[src/rtl/address_unit.sv]
// Address unit: PCRA0/PCRA1 program counters, SP/SI/DI pointers, active-PC flag.
// Latency: address and pointer-byte outputs are combinational; register updates land on the next clk edge.
// Backpressure: none; every load, increment and flip request is applied in the cycle it is presented.
// Optional build macro ADDR_UNIT_SP_DEC_EN adds the sp_dec input (SP decrement).
module address_unit #(
  parameter int WIDTH      = 8,
  parameter int ADDR_WIDTH = 16
) (
  input  logic                  clk,
  input  logic                  reset,
  input  logic [WIDTH-1:0]      bus_in,
  input  logic [2:0]            ptr_load_select,
  input  logic [2:0]            ptr_assert_select,
  input  logic [1:0]            spsidi_inc_select,
  input  logic [2:0]            addr_select,
  input  logic                  inc_pcra0,
  input  logic                  inc_pcra1,
  input  logic                  pcra_flip,
  input  logic                  pcra_load,
  input  logic [ADDR_WIDTH-1:0] tx_in,
`ifdef ADDR_UNIT_SP_DEC_EN
  input  logic                  sp_dec,
`endif
  output logic [ADDR_WIDTH-1:0] addr_out,
  output logic                  addr_valid,
  output logic [WIDTH-1:0]      bus_out,
  output logic                  bus_out_en,
  output logic                  pcra_active
);

  // Upper pointer byte width; the hi byte takes the low HI_W bits of bus_in.
  localparam int HI_W = ADDR_WIDTH - WIDTH;

  logic [ADDR_WIDTH-1:0] pcra0, pcra1, sp, si, di;
  logic [ADDR_WIDTH-1:0] pcra0_nxt, pcra1_nxt, sp_nxt, si_nxt, di_nxt;
  logic                  pcra_active_nxt;
  logic                  dec_sp;

`ifdef ADDR_UNIT_SP_DEC_EN
  assign dec_sp = sp_dec;
`else
  assign dec_sp = 1'b0;
`endif

  // Byte load beats any increment/decrement; inc and dec together cancel.
  function automatic logic [ADDR_WIDTH-1:0] ptr_next(
    input logic [ADDR_WIDTH-1:0] cur,
    input logic                  ld_lo,
    input logic                  ld_hi,
    input logic                  inc,
    input logic                  dec,
    input logic [WIDTH-1:0]      d
  );
    logic [ADDR_WIDTH-1:0] r;
    r = cur;
    if (ld_lo)
      r = {cur[ADDR_WIDTH-1:WIDTH], d};
    else if (ld_hi)
      r = {d[HI_W-1:0], cur[WIDTH-1:0]};
    else if (inc && !dec)
      r = cur + ADDR_WIDTH'(1);
    else if (dec && !inc)
      r = cur - ADDR_WIDTH'(1);
    return r;
  endfunction

  // Next-state for pointers, program counters and the active-PC flag.
  always_comb begin
    sp_nxt = ptr_next(sp, ptr_load_select == 3'd1, ptr_load_select == 3'd2,
                      spsidi_inc_select == 2'd1, dec_sp, bus_in);
    si_nxt = ptr_next(si, ptr_load_select == 3'd3, ptr_load_select == 3'd4,
                      spsidi_inc_select == 2'd2, 1'b0, bus_in);
    di_nxt = ptr_next(di, ptr_load_select == 3'd5, ptr_load_select == 3'd6,
                      spsidi_inc_select == 2'd3, 1'b0, bus_in);

    // pcra_load targets the PC that is inactive before this edge.
    pcra0_nxt = pcra0;
    if (pcra_load && pcra_active)
      pcra0_nxt = tx_in;
    else if (inc_pcra0)
      pcra0_nxt = pcra0 + ADDR_WIDTH'(1);

    pcra1_nxt = pcra1;
    if (pcra_load && !pcra_active)
      pcra1_nxt = tx_in;
    else if (inc_pcra1)
      pcra1_nxt = pcra1 + ADDR_WIDTH'(1);

    pcra_active_nxt = pcra_active ^ pcra_flip;
  end

  // State registers with synchronous reset overriding every request.
  always_ff @(posedge clk) begin
    if (reset) begin
      pcra0       <= '0;
      pcra1       <= '0;
      sp          <= '0;
      si          <= '0;
      di          <= '0;
      pcra_active <= 1'b0;
    end else begin
      pcra0       <= pcra0_nxt;
      pcra1       <= pcra1_nxt;
      sp          <= sp_nxt;
      si          <= si_nxt;
      di          <= di_nxt;
      pcra_active <= pcra_active_nxt;
    end
  end

  // Address and pointer-byte muxes from pre-edge register state; zero when unselected.
  always_comb begin
    addr_out   = '0;
    addr_valid = 1'b1;
    case (addr_select)
      3'd1:    addr_out = pcra0;
      3'd2:    addr_out = pcra1;
      3'd3:    addr_out = sp;
      3'd4:    addr_out = si;
      3'd5:    addr_out = di;
      3'd6:    addr_out = tx_in;
      default: addr_valid = 1'b0;
    endcase

    bus_out    = '0;
    bus_out_en = 1'b1;
    case (ptr_assert_select)
      3'd1:    bus_out = sp[WIDTH-1:0];
      3'd2:    bus_out = WIDTH'(sp[ADDR_WIDTH-1:WIDTH]);
      3'd3:    bus_out = si[WIDTH-1:0];
      3'd4:    bus_out = WIDTH'(si[ADDR_WIDTH-1:WIDTH]);
      3'd5:    bus_out = di[WIDTH-1:0];
      3'd6:    bus_out = WIDTH'(di[ADDR_WIDTH-1:WIDTH]);
      default: bus_out_en = 1'b0;
    endcase
  end

endmodule
[config.mk]
export PLATFORM = asap7
export DESIGN_NAME = address_unit
export DESIGN_NICKNAME = d
export VERILOG_FILES = /design/src/rtl/address_unit.sv
export SDC_FILE = /design/constraint.sdc
export NUM_CORES = 1
export LEC_CHECK = 0
export ABC_AREA = 0
export BUFFER_PORTS_ARGS = -buffer_cell BUFx3_ASAP7_75t_R
export CAP_MARGIN = 20
export CELL_PAD_IN_SITES_DETAIL_PLACEMENT = 2
export CELL_PAD_IN_SITES_GLOBAL_PLACEMENT = 2
export CORE_UTILIZATION = 25
export CORNER = BC
export CTS_CLUSTER_SIZE = 14
export DETAILED_ROUTE_END_ITERATION = 10
export PLACE_DENSITY = 0.63
export RECOVER_POWER = 100
export SETUP_SLACK_MARGIN = 30.0
export SYNTH_ARGS = -nofsm -noshare
export SYNTH_HDL_FRONTEND = slang
export SYNTH_SLANG_ARGS = --single-unit
[constraint.sdc]
# times in ps, capacitances in fF
create_clock -name clk -period 550 [get_ports clk]
set_clock_uncertainty 5 [all_clocks]
set_input_delay 55 -clock clk [delete_from_list [all_inputs] [get_ports clk]]
set_output_delay 55 -clock clk [all_outputs]
set_load 3 [all_outputs]
[asap7_excerpts/config.mk]
# Excerpt of asap7/config.mk
# The design's config.mk overrides what is set with ?=.
export DONT_USE_CELLS          = *x1p*_ASAP7* *xp*_ASAP7*
export DONT_USE_CELLS          += SDF* ICG*
export IO_PLACER_H             ?= M4
export IO_PLACER_V             ?= M5
export PLACE_DENSITY ?= 0.60
export MIN_ROUTING_LAYER       ?= M2
export MIN_CLK_ROUTING_LAYER   ?= M4
export MAX_ROUTING_LAYER       ?= M7
[asap7_excerpts/tech.lef]
# Excerpt of asap7/lef/asap7_tech_1x_201209.lef
LAYER M1
  TYPE ROUTING ;
  DIRECTION VERTICAL ;
  PITCH 0.036 ;
  WIDTH 0.018 ;
END M1
LAYER M2
  TYPE ROUTING ;
  DIRECTION HORIZONTAL ;
  WIDTH 0.018 ;
  PITCH 0.045 0.036 ;
END M2
LAYER M3
  TYPE ROUTING ;
  DIRECTION VERTICAL ;
  PITCH 0.036 ;
  WIDTH 0.018 ;
END M3
LAYER M4
  TYPE ROUTING ;
  DIRECTION HORIZONTAL ;
  PITCH 0.048 ;
  WIDTH 0.024 ;
END M4
LAYER M5
  TYPE ROUTING ;
  DIRECTION VERTICAL ;
  PITCH 0.048 ;
  WIDTH 0.024 ;
END M5
LAYER M6
  TYPE ROUTING ;
  DIRECTION HORIZONTAL ;
  PITCH 0.064 ;
  WIDTH 0.032 ;
END M6
LAYER M7
  TYPE ROUTING ;
  DIRECTION VERTICAL ;
  PITCH 0.064 ;
  WIDTH 0.032 ;
  TYPE ROUTING ;
  DIRECTION VERTICAL ;
END M7
# Excerpt of asap7/lef/asap7sc7p5t_28_R_1x_220121a.lef
SITE asap7sc7p5t
  CLASS CORE ;
  SIZE 0.054 BY 0.270 ;
END asap7sc7p5t
[asap7_excerpts/setRC.tcl]
# Excerpt of asap7/setRC.tcl
# Resistance in kohm and capacitance in fF, per um of wire. Final timing uses extracted values instead.
set_layer_rc -layer M2 -resistance 4.62311E-02 -capacitance 1.84542E-01
set_layer_rc -layer M3 -resistance 3.63251E-02 -capacitance 1.53955E-01
set_layer_rc -layer M4 -resistance 2.03083E-02 -capacitance 1.89434E-01
set_layer_rc -layer M5 -resistance 1.93005E-02 -capacitance 1.71593E-01
set_layer_rc -layer M6 -resistance 1.18619E-02 -capacitance 1.76146E-01
set_layer_rc -layer M7 -resistance 1.25311E-02 -capacitance 1.47030E-01
set_wire_rc -signal -resistance 3.23151E-02 -capacitance 1.73323E-01
set_wire_rc -clock -resistance 5.13971E-02 -capacitance 1.44549E-01
[asap7_excerpts/cells.lib]
/* Parts of the Liberty data used for synthesis and timing (excerpt, values as in the source).
   Cells: for some kinds of gate, the type with the most instances after synthesis (run 1). It also
   covers part of the worst setup path after synthesis (run 1). Delay tables are given for some arcs
   of that path. Of an arc's conditions, only those that set its delay on the path are kept. The
   other tables are samples, cut to their first index points. Units and nominal conditions, the same
   in each file, are given once. Everything else is left out. */
/* asap7/lib/NLDM/asap7sc7p5t_AO_RVT_FF_nldm_211120.lib.gz */
library (asap7sc7p5t_AO_RVT_FF_nldm_211120) {
  delay_model : table_lookup;
  capacitive_load_unit (1,ff);
  leakage_power_unit : "1pW";
  time_unit : "1ps";
  voltage_unit : "1V";
  nom_temperature : 0;
  nom_voltage : 0.77;
  operating_conditions (PVT_0P77V_0C) {
    process : 1;
    temperature : 0;
    voltage : 0.77;
  }
  cell (AO21x1_ASAP7_75t_R) {
    area : 0.08748;
    leakage_power () {
      value : 82.0151;
    }
    pin (Y) {
      direction : output;
      function : "(A1 * A2) + (B)";
    }
    pin (A1) {
      direction : input;
      capacitance : 0.620008;
    }
    pin (A2) {
      direction : input;
      capacitance : 0.634173;
    }
    pin (B) {
      direction : input;
      capacitance : 0.634463;
    }
  }
}
/* asap7/lib/NLDM/asap7sc7p5t_INVBUF_RVT_FF_nldm_220122.lib.gz */
library (asap7sc7p5t_INVBUF_RVT_FF_nldm_211120) {
  lu_table_template (delay_template_7x7_x1) {
    variable_1 : input_net_transition;
    variable_2 : total_output_net_capacitance;
  }
  cell (BUFx2_ASAP7_75t_R) {
    area : 0.0729;
    leakage_power () {
      value : 86.9786;
    }
    pin (Y) {
      direction : output;
      function : "A";
      timing () {
        related_pin : "A";
        timing_sense : positive_unate;
        timing_type : combinational;
        cell_rise (delay_template_7x7_x1) {
          index_1 ("5, 10, 20, 40, 80, 160, 320");
          index_2 ("1.44, 2.88, 5.76, 11.52, 23.04, 46.08, 92.16");
          values ( \
            "12.833, 15.1458, 19.2469, 27.0069, 42.2618, 72.6543, 133.354", \
            "14.375, 16.6819, 20.7855, 28.5441, 43.7948, 74.1835, 134.892", \
            "17.1077, 19.4002, 23.4934, 31.2509, 46.5124, 76.8973, 137.61", \
            "20.8177, 23.184, 27.2907, 35.1222, 50.3904, 80.7705, 141.482", \
            "25.6039, 28.1015, 32.3042, 40.0777, 55.4388, 85.8452, 146.558", \
            "31.6728, 34.398, 38.8072, 46.5747, 61.8341, 92.0182, 152.527", \
            "38.4882, 41.6179, 46.4592, 54.3858, 69.8277, 100.137, 160.306" \
          );
        }
      }
    }
    pin (A) {
      direction : input;
      capacitance : 0.577042;
    }
  }
  cell (INVx1_ASAP7_75t_R) {
    area : 0.04374;
    leakage_power () {
      value : 32.6162;
    }
    pin (Y) {
      direction : output;
      function : "!A";
    }
    pin (A) {
      direction : input;
      capacitance : 0.683716;
    }
  }
}
/* asap7/lib/NLDM/asap7sc7p5t_OA_RVT_FF_nldm_211120.lib.gz */
library (asap7sc7p5t_OA_RVT_FF_nldm_211120) {
  lu_table_template (delay_template_7x7_x1) {
    variable_1 : input_net_transition;
    variable_2 : total_output_net_capacitance;
  }
  cell (OAI22x1_ASAP7_75t_R) {
    area : 0.1458;
    pin (Y) {
      direction : output;
      function : "(!A1 * !A2) + (!B1 * !B2)";
      timing () {
        related_pin : "A2";
        timing_sense : negative_unate;
        timing_type : combinational;
        when : "(!A1 * B1 * !B2)";
        cell_fall (delay_template_7x7_x1) {
          index_1 ("5, 10, 20, 40, 80, 160, 320");
          index_2 ("0.72, 1.44, 2.88, 5.76, 11.52, 23.04, 46.08");
          values ( \
            "6.94884, 8.45835, 11.4301, 17.2277, 28.698, 51.6401, 97.4793", \
            "8.39752, 9.91296, 12.8693, 18.6611, 30.1888, 53.0798, 98.9272", \
            "10.3828, 12.3343, 15.8178, 21.7465, 33.1415, 56.0257, 101.883", \
            "12.8681, 15.4602, 20.0314, 27.3704, 39.3504, 62.3949, 108.431", \
            "15.8736, 19.3218, 25.2681, 34.9945, 50.2744, 74.7643, 120.684", \
            "19.3612, 23.8672, 31.6889, 44.4085, 64.6832, 96.3763, 145.72", \
            "22.835, 28.8255, 38.9396, 55.7316, 82.7521, 124.546, 187.809" \
          );
        }
      }
    }
    pin (A1) {
      direction : input;
      capacitance : 1.19764;
    }
    pin (A2) {
      direction : input;
      capacitance : 1.33519;
    }
    pin (B1) {
      direction : input;
      capacitance : 1.10439;
    }
    pin (B2) {
      direction : input;
      capacitance : 1.24926;
    }
  }
}
/* asap7/lib/NLDM/asap7sc7p5t_SIMPLE_RVT_FF_nldm_211120.lib.gz */
library (asap7sc7p5t_SIMPLE_RVT_FF_nldm_250407) {
  lu_table_template (delay_template_7x7) {
    variable_1 : input_net_transition;
    variable_2 : total_output_net_capacitance;
  }
  power_lut_template (power_template_7x7) {
    variable_1 : input_transition_time;
    variable_2 : total_output_net_capacitance;
  }
  cell (OR3x1_ASAP7_75t_R) {
    area : 0.08748;
    cell_leakage_power : 72.8067;
    leakage_power () {
      value : 72.8067;
    }
    pin (Y) {
      direction : output;
      function : "(A) + (B) + (C)";
      timing () {
        related_pin : "C";
        timing_sense : positive_unate;
        timing_type : combinational;
        cell_fall (delay_template_7x7) {
          index_1 ("5, 10, 20, 40, 80, 160, 320");
          index_2 ("0.72, 1.44, 2.88, 5.76, 11.52, 23.04, 46.08");
          values ( \
            "19.7481, 22.3152, 26.5745, 33.9556, 47.627, 74.3527, 127.546", \
            "20.6325, 23.1986, 27.4568, 34.8433, 48.5186, 75.2448, 128.466", \
            "22.3352, 24.8895, 29.1497, 36.5426, 50.231, 76.9363, 130.167", \
            "24.8863, 27.5249, 31.9081, 39.4055, 53.1461, 79.8719, 133.097", \
            "28.8688, 31.6153, 36.1276, 43.787, 57.6517, 84.5071, 137.781", \
            "35.5537, 38.5003, 43.2339, 51.0964, 65.1403, 92.0723, 145.468", \
            "46.9844, 50.262, 55.4162, 63.687, 78.1133, 105.19, 158.615" \
          );
        }
      }
      internal_power () {
        related_pin : "C";
        rise_power (power_template_7x7) {
          index_1 ("5, 10");
          index_2 ("0.72, 1.44, 2.88");
          values ( \
            "0.327337, 0.338049, 0.346841", \
            "0.319188, 0.327706, 0.337795" \
          );
        }
      }
    }
    pin (A) {
      direction : input;
      capacitance : 0.653695;
    }
    pin (B) {
      direction : input;
      capacitance : 0.613187;
    }
    pin (C) {
      direction : input;
      capacitance : 0.646268;
    }
  }
}
/* asap7/lib/NLDM/asap7sc7p5t_SEQ_RVT_FF_nldm_220123.lib */
library (asap7sc7p5t_SEQ_RVT_FF_nldm_220123) {
  power_lut_template (passive_power_template_7x1) {
    variable_1 : input_transition_time;
  }
  cell (DFFHQNx1_ASAP7_75t_R) {
    area : 0.2916;
    leakage_power () {
      value : 150.698;
    }
    pin (QN) {
      direction : output;
      function : "IQN";
    }
    pin (CLK) {
      direction : input;
      capacitance : 0.52201;
      internal_power () {
        when : "(!D * !QN)";
        fall_power (passive_power_template_7x1) {
          index_1 ("5, 10");
          values ( \
            "0.729938, 0.724046" \
          );
        }
      }
    }
    pin (D) {
      direction : input;
      capacitance : 0.62135;
    }
    ff (IQN,IQNN) {
      clocked_on : "CLK";
      next_state : "!D";
    }
  }
}
* Cells and area after synthesis (run 1), for the excerpt's cell types
** Instances and area
- OR3x1 :: count 84, total area 7.348 um2
- DFFHQNx1 :: count 81, total area 23.620 um2
- AO21x1 :: count 79, total area 6.911 um2
- BUFx2 :: count 71, total area 5.176 um2
- INVx1 :: count 71, total area 3.106 um2
- OAI22x1 :: count 43, total area 6.269 um2
- types not in the excerpt (29) :: count 425, total area 45.402 um2
- total :: count 854, total area 97.832 um2

* Worst setup path after synthesis (run 1), arc by arc
No wires, ideal clock.
** Launch
- Kind :: input -> output
- Arrival at the input port :: 55.0 ps
** Arcs
- BUFx2 :: timing arc A -> Y, edge in and out rise -> rise, slew at the input 0.0 ps, load capacitance 5.53 fF, arc delay 17.4 ps, arrival at the output 72.4 ps
- OR3x1 :: timing arc C -> Y, edge in and out rise -> rise, slew at the input 19.3 ps, load capacitance 0.58 fF, arc delay 14.1 ps, arrival at the output 86.5 ps
- BUFx2 :: timing arc A -> Y, edge in and out rise -> rise, slew at the input 6.5 ps, load capacitance 6.70 fF, arc delay 21.0 ps, arrival at the output 107.5 ps
- BUFx2 :: timing arc A -> Y, edge in and out rise -> rise, slew at the input 22.7 ps, load capacitance 12.42 fF, arc delay 33.0 ps, arrival at the output 140.5 ps
- OAI22x1 :: timing arc A2 -> Y, edge in and out rise -> fall, slew at the input 39.7 ps, load capacitance 0.65 fF, arc delay 12.6 ps, arrival at the output 153.0 ps
- OR3x1 :: timing arc C -> Y, edge in and out fall -> fall, slew at the input 15.0 ps, load capacitance 3.00 fF, arc delay 28.6 ps, arrival at the output 181.6 ps
** End of the path
- Data arrival time :: 181.6 ps
- Data required time :: 490.0 ps
- Slack :: 308.4 ps

==> flow_summary.yaml, run 1 <==
timing:
  finalSetupViolCount: 0
  rsz0062_at_grt: "false"
  slew_viol_final: 0
  post-route-period-util_pct: 55.8
  slew_headroom_pct: 52.3
  hold_viol: 0
  tns_ps: 0
  finalWorstSetupSlack_ps: 243
  worst_pin_slew_ps: 153
  fmax_mhz: 3260
  fin_crit_ps: 307
routing:
  dr.pass1.iters: 4
  dr.max_layer_used: "M5"
  wire_per_inst_um: 3.52
  wl_m3_mm: 1.69
  drtAntennaViolNets: 0
  post_drt_via_cell_ratio: 8.52
  totalWireLength_mm: 3.53
  drc: 0
  drt_iter0_markers: 260
  dr_wl_m4_um: 239
  num_vias: 8540
  m2_length_mm: 1.54
status:
  outcome: "finished, final reports clean"
worst_setup_path:
  cp_max_fo: 16
  required_ps: 490
  crit_type: "in -> out"
  end_kind: "primary output"
  start_kind: "input port"
  ff2ff_setup_slack_ps: 303
  cp.arrival_ps: 247
placement:
  post-place-ws_ps: 254
  place_congestion: 0.581
  place_hpwl_mm: 2.62
  io_buffers: 67
clocking:
  cts-htree-levels: 3
  clockRootBuffer: "BUFx4"
  clk_path_buf_depth: 2
  cts_tree: "done"
  cts_resized: 0
  cts_hold_buf: 0
  post-cts-setup-buffers: 0
  clk_latency_ps: 52
  clock-sinks: 81
  clk_pin_slew_worst_paths_ps: 20
  cts_made_buffers: 9
cells_and_area:
  nets: 895
  syn_to_final_growth_pct: 5.53
  diodes: 0
  drive_above_1_share_pct: 24.5
  layout_commonest_cell: "OR3x1"
  layout_common_cells: "86 x OR3x1, 81 x DFFHQNx1, 79 x AO21x1"
floorplanning:
  row_count: 72
  die_w_um: 21.8
  core-area_sq_um: 383
  die_h_um: 21.8
  die_area_sq_um: 474
  ios: 68
  start_util_pct: 25.5
global_route:
  grt_usage_pct: 8.80
  grt_max_degree: 38
  grt_pass1_wl_mm: 5.07
  grt_pass1_vias: 7763
  overflow: 0
worst_hold_path:
  min_path_type: "in -> reg"
synth:
  synth_seq_cells: 81
  yosysSeqAreaShare_pct: 24.1
  syn_avg_cell_area_sq_um: 0.115
  synth-main-ff-cell: "DFFHQNx1"
  syn_inst: 854
  synthDistinctLibCells: 35
  syn_nets: 895
  async_reset_ff_share_pct: 0
  synth_area_sq_um: 97.8
  ys_warn_count: 1
pwr:
  powerDensity_nw_per_um2: 5480
  ir_drop_uv: 1430
  p_leak_nw: 63.9
flow_run:
  cap_violations: 0
==> power breakdown <==
part | switching, mW | internal, mW
clock network | 0.0846 | 0.0812
logic | 0.0773 | 0.0613
registers | 0.0255 | 0.236
==> kinds of logic after synthesis <==
logic type	after synthesis	synth area share, %
xor gates and xnor gates	21	3.44
and+or+nand+nor	318	29.6
AOI/OAI and AO/OA	283	33.3
DFF	81	24.1
buffers and inverters	151	9.51
==> cells in the mapped netlist (13+ instances only) <==
library cell | n | share of area, %
OR5x1 | 15 | 1.8
NAND2x1 | 53 | 4.7
AO21x1 | 79 | 7.1
AND2x2 | 43 | 3.8
OR3x1 | 84 | 7.5
NOR2x1 | 30 | 2.7
AND3x1 | 44 | 3.9
OA211x2 | 17 | 2.0
OA21x2 | 25 | 2.6
OR4x1 | 29 | 3.0
BUFx2 | 71 | 5.3
AO32x1 | 41 | 4.9
XOR2x2 | 13 | 2.1
AOI21x1 | 21 | 2.5
OAI21x1 | 29 | 3.5
OAI22x1 | 43 | 6.4
INVx1 | 71 | 3.2
DFFHQNx1 | 81 | 24
==> per-layer routing <==
metal | vias up | GRT usage, %
M1 | 3130 | -
M2 | 4969 | 21.6
M3 | 403 | 17.5
M4 | 38 | 2.13
M5 | 0 | 1.47
M6 | 0 | 0
M7 | - | 0
==> state kept, by name, indices dropped and copies added, names as in the netlist <==
register     cells
di              16
pcra0           16
pcra1           16
si              16
sp              16
pcra_active      1
==> stage by stage <==
stage	cell area, sq um	hold WS (ps)	total power, mW	util, %	cells
2_1_floorplan	97.8	45.6	0.377	-	854
3_3_place_gp	102	50.0	0.411	26.6	987
3_5_place_dp	102	50.4	0.411	26.6	987
4_1_cts	104	12.1	0.571	27.1	1002
5_1_grt	103	11.6	0.581	26.9	1002
6_report	103	14.6	0.566	26.9	1002
==> worst max-delay path, stage by stage <==
cell and delay [ps]:
BUFx2 21, INVx1 16, OR3x1 70, NOR2x1 18
AO21x1 19, OR3x1 21, BUFx2 18
==> final cells by class <==
type | instances | area, sq um
multi-input cells | 622 | 64.9
clock inverters | 1 | 0.0729
fillers | 2117 | 280
flip-flops and latches | 81 | 23.6
clock buffers | 14 | 1.76
well taps | 144 | 4.20
repair buffers | 69 | 5.60
inverters | 71 | 3.11
==> path summary, 6_finish.rpt <==
path | startpoint | to | depth (start not counted)
setup / recovery | addr_select[2] | addr_out[5] | 7
hold / removal | tx_in[8] | pcra0[8] | 2
setup reg to reg | sp[0] | sp[12] | 5
hold reg to reg | pcra0[6] | pcra0[6] | 2
Power figures use the tool's default switching activity.
==> run 2: changes to the inputs <==
PLACE_DENSITY = 0.65   (was 0.63)
clock period = 270 ps   (was 550 ps; I/O delays follow)
==> run 2 against run 1 <==
Compared with the run above:
- first-iteration DRC count rose by 5.0%
- sequential power rose by 98%
- critical path type unchanged
- worst hold slack got worse by 12 ps
- count of clock-buffer cells in the layout did not move
==> flow_summary.yaml, run 2 (same netlist as run 1, synthesis figures left out) <==
placement:
  place_hpwl_mm: 2.73
  io_buffers: 67
  dp_cells: 1018
  place_congestion: 0.571
  placed_cell_area_sq_um: 105
worst_setup_path:
  cp_max_fo: 16
  r2r-start: "sp[1]"
  crit_type: "in -> out"
  cp-startpoint: "ptr_assert_select[1]"
  required_ps: 238
  cp.arrival_ps: 206
  start_kind: "input port"
  end_kind: "primary output"
timing:
  tns_ps: 0
  rsz0062_at_grt: "true"
  post-route-period-util_pct: 88.3
  slew_viol_final: 0
  finalSetupViolCount: 0
  worst_pin_slew_ps: 111
  fin_crit_ps: 238
  hold_viol: 0
  fmax_mhz: 4200
  timing.hold.ws_ps: 2.65
  slew_headroom_pct: 65.3
status:
  outcome: "finished, final reports clean"
worst_hold_path:
  holdCritStartpoint: "bus_in[5]"
  min_path_type: "in -> reg"
routing:
  post_drt_via_cell_ratio: 8.35
  m2_length_mm: 1.57
  totalWireLength_mm: 3.58
  wl_m3_mm: 1.71
  num_vias: 8859
  drt_iter0_markers: 273
  wire_per_inst_um: 3.38
  drtAntennaViolNets: 0
  drc: 0
  dr.pass1.iters: 4
  dr_wl_m4_um: 272
floorplanning:
  row_count: 72
  start_util_pct: 25.5
  ios: 68
  die_h_um: 21.8
  die_area_sq_um: 474
  core-area_sq_um: 383
  die_w_um: 21.8
global_route:
  grt_max_degree: 28
  grt_pass1_vias: 7984
  overflow: 0
  grt_pass1_wl_mm: 5.14
  grt_usage_pct: 8.92
pwr:
  powerDensity_nw_per_um2: 11200
  p_leak_nw: 70.1
  ir_drop_uv: 3720
clocking:
  clk_path_buf_depth: 2
  clk_pin_slew_worst_paths_ps: 20
  clockRootBuffer: "BUFx4"
  cts-htree-levels: 3
  cts_made_buffers: 9
  clock-sinks: 81
  clk_latency_ps: 51
  cts_tree: "done"
cells_and_area:
  diodes: 0
  layoutNonFillerInstCount: 1061
  layout_commonest_cell: "OR3x1"
  syn_to_final_growth_pct: 11.1
  nets: 953
  final_area_sq_um: 109
  drive_above_1_share_pct: 29.7
  layout_common_cells: "86 x OR3x1, 79 x AO21x1, 79 x DFFHQNx1"
flow_run:
  cap_violations: 0
-- run 2: worst max-delay path, cell delays in order --
cell     delay (ps)
BUFx2            27
INVx1            40
NAND2x1          39
OA22x2           25
OAI22x1           8
AO21x1           19
BUFx2            18
-- run 2: power by group --
part / internal [mW] / switching [mW] / leakage (nW)
Clock: 0.204 / 0.181 / 1.91
Combinational: 0.141 / 0.176 / 54.8
Sequential: 0.481 / 0.0385 / 13.3
Total: 0.826 / 0.396 / 70.1
-- run 2: final cells by class --
cell class / instances / area [sq um]
clock buffer: 14 / 2.10
clock inverter: 2 / 0.146
fill: 2148 / 275
inverter: 71 / 3.12
multi-input combinational: 622 / 64.9
sequential: 81 / 23.6
tap: 144 / 4.20
timing repair buffer: 127 / 10.6
-- run 2: what timing repair did --
| action | CTS | global route |
|---|---|---|
| cloned | 0 | 0 |
| setup buffers | 0 | 4 |
| pin swaps | 0 | 1 |
| endpoints found under the hold margin | 25 | 0 |
| hold buffers | 23 | 0 |
| gates resized for setup | 1 | 6 |
| setup endpoints to repair | 1 | 4 |
-- run 2: final timing paths --
path | to | slack (ps) | cells after the start
min | si[5] | 3 | 3
max reg2reg | sp[12] | 33 | 6
max | bus_out[4] | 32 | 7
min reg2reg | pcra0[6] | 53 | 2
-- run 2: through the flow --
| stage | utilization (%) | setup WS (ps) | power [mW] |
|---|---|---|---|
| 2_1_floorplan | - | 51.1 | 0.767 |
| 3_3_place_gp | 27.3 | 39.6 | 0.848 |
| 4_1_cts | 28.4 | 30.5 | 1.23 |
| 5_1_grt | 28.4 | 24.4 | 1.25 |
| 3_5_place_dp | 27.3 | 38.9 | 0.848 |
| 6_report | 28.4 | 31.7 | 1.22 |
-- run 2: routing by layer --
metal	vias up	part of all wire [%]	GRT usage, %
M7	-	0	0
M6	0	0	0
M5	0	1.1	1.16
M4	36	7.6	2.10
M3	458	48	17.6
M2	5118	44	22.2
M1	3247	-	-
==> run 3: changes to the inputs <==
CELL_PAD_IN_SITES_DETAIL_PLACEMENT = default   (was 2)
CELL_PAD_IN_SITES_GLOBAL_PLACEMENT = default   (was 2)
PLACE_DENSITY = 0.49   (was 0.65)
==> run 3 against run 2 <==
Compared with the run above:
- critical path depth is the same
- critical endpoint unchanged
- cell count increased by 0.28%
- worst hold slack better by 1.2 ps
- highest routed layer unchanged
- critical path type unchanged
- via count rose by 0.71%
- global-route usage fell by 0.83 points
- setup slack worse by 2.3 ps
- largest power group unchanged
==> flow_summary.yaml, run 3 (same netlist as run 1, synthesis figures left out) <==
status:
  outcome: "finished, final reports clean"
timing:
  worst_pin_slew_ps: 165
  rsz0062_at_grt: "true"
  slew_headroom_pct: 48.5
  fin_crit_ps: 241
  hold_viol: 0
  finalWorstSetupSlack_ps: 29.3
  tns_ps: 0
  post-route-period-util_pct: 89.1
  fmax_mhz: 4150
  finalSetupViolCount: 0
  slew_viol_final: 0
worst_hold_path:
  holdCritStartpoint: "tx_in[9]"
  min_path_type: "in -> reg"
  min_to: "pcra0[9]"
  hold_depth: 3
pwr:
  power_switching_mw: 0.389
  switching_share_pct: 31.0
  p_leak_nw: 70.0
  pwr-share-seq_pct: 41.2
  comb_power_share_pct: 25.1
  p_clk_share_pct: 33.7
  ir_drop_uv: 5240
  p_int_mw: 0.865
  powerDensity_nw_per_um2: 11500
routing:
  dr.pass1.iters: 4
  wire_per_inst_um: 3.04
  drt_iter0_markers: 219
  drtAntennaViolNets: 0
  post_drt_via_cell_ratio: 8.39
  totalWireLength_mm: 3.23
  num_vias: 8922
  drc: 0
worst_setup_path:
  r2r-start: "pcra1[0]"
  r2r_cells: 5
  r2r_end: "pcra1[9]"
  ff2ff_setup_slack_ps: 38
  crit_type: "in -> out"
  cp_max_fo: 16
  required_ps: 238
  cp.arrival_ps: 209
  start_kind: "input port"
  end_kind: "primary output"
global_route:
  grt_pass1_vias: 7561
  use_m3_pct: 14.7
  top_usage_layer: "M2"
  grt_usage_pct: 8.09
  grt_max_degree: 52
  use_m4_pct: 2.97
  grt_pass1_wl_mm: 4.69
  overflow: 0
  grtUsagem2_pct: 20.6
floorplanning:
  row_count: 72
  ios: 68
  start_util_pct: 25.5
  die_h_um: 21.8
  die_w_um: 21.8
  die_area_sq_um: 474
  core-area_sq_um: 383
placement:
  place_congestion: 0.558
  place_hpwl_mm: 2.42
  post-place-ws_ps: 38.0
  io_buffers: 67
cells_and_area:
  layout_common_cells: "86 x OR3x1, 79 x AO21x1, 76 x DFFHQNx1"
  drive_above_1_share_pct: 30.1
  nets: 956
  syn_to_final_growth_pct: 11.3
  diodes: 0
  layout_commonest_cell: "OR3x1"
clocking:
  cts-htree-levels: 3
  clk_latency_ps: 52
  clock-sinks: 81
  clk_path_buf_depth: 2
  cts_tree: "done"
  clk_pin_slew_worst_paths_ps: 19
  clockRootBuffer: "BUFx4"
  cts_made_buffers: 9
flow_run:
  cap_violations: 0
## run 3: area by class of cell
cell class | instances | area, sq um
fillers | 1814 | 274
multi-input cells | 622 | 64.9
flip-flops and latches | 81 | 23.7
repair buffers | 130 | 10.5
well taps | 144 | 4.20
inverters | 71 | 3.11
clock buffers | 15 | 2.45
clock inverters | 1 | 0.0729
## run 3: routing by layer
layer  wire length (um)  vias up
M1                    -     3253
M2                 1370     5069
M3                 1480      575
M4                  359       25
M5                   30        0
M6                    0        0
M7                    0        -
## run 3: critical path, cell delays in order
cell and delay (ps):
BUFx2 26, INVx1 40, NAND2x1 38, OA22x2 25, OAI22x1 9, AO21x1 20, BUFx2 19
## run 3: what timing repair did
| action | 4_1_cts | 5_1_grt |
|---|---|---|
| setup buffers | 1 | 3 |
| endpoints found under the hold margin | 36 | 1 |
| setup endpoints to repair | 2 | 5 |
| gates resized for setup | 1 | 5 |
| hold buffers | 29 | 1 |
## run 3: how the worst max path moves through the flow
| stage | start | endpoint | slack (ps) | cells after the start |
|---|---|---|---|---|
| 6_report | ptr_assert_select[1] | bus_out[4] | 29 | 7 |
| 5_1_grt | ptr_assert_select[1] | bus_out[4] | 24 | 7 |
| 4_1_cts | sp[10] | bus_out[2] | 31 | 5 |
| 3_5_place_dp | pcra1[0] | pcra1[9] | 38 | 5 |
| 3_3_place_gp | pcra1[0] | pcra1[9] | 39 | 5 |
| 2_1_floorplan | pcra1[0] | pcra1[9] | 51 | 6 |
## run 3: metrics by stage
stage | power [mW] | hold WS, ps | area, sq um | cells | utilization (%)
2_1_floorplan | 0.767 | 27.2 | 97.8 | 854 | -
3_3_place_gp | 0.841 | 41.3 | 104 | 1014 | 27.2
3_5_place_dp | 0.840 | 41.3 | 104 | 1014 | 27.2
4_1_cts | 1.26 | 0.417 | 109 | 1060 | 28.5
5_1_grt | 1.28 | 0.368 | 109 | 1064 | 28.4
6_report | 1.25 | 3.83 | 109 | 1064 | 28.4
## run 3: power by group through the flow
stage / Clock (mW) / Sequential, mW / Combinational (mW)
global placement: 0 / 0.534 / 0.307
CTS: 0.425 / 0.517 / 0.318
global route: 0.438 / 0.518 / 0.328
floorplan: 0 / 0.521 / 0.246
finish: 0.422 / 0.517 / 0.315
detailed placement: 0 / 0.534 / 0.306
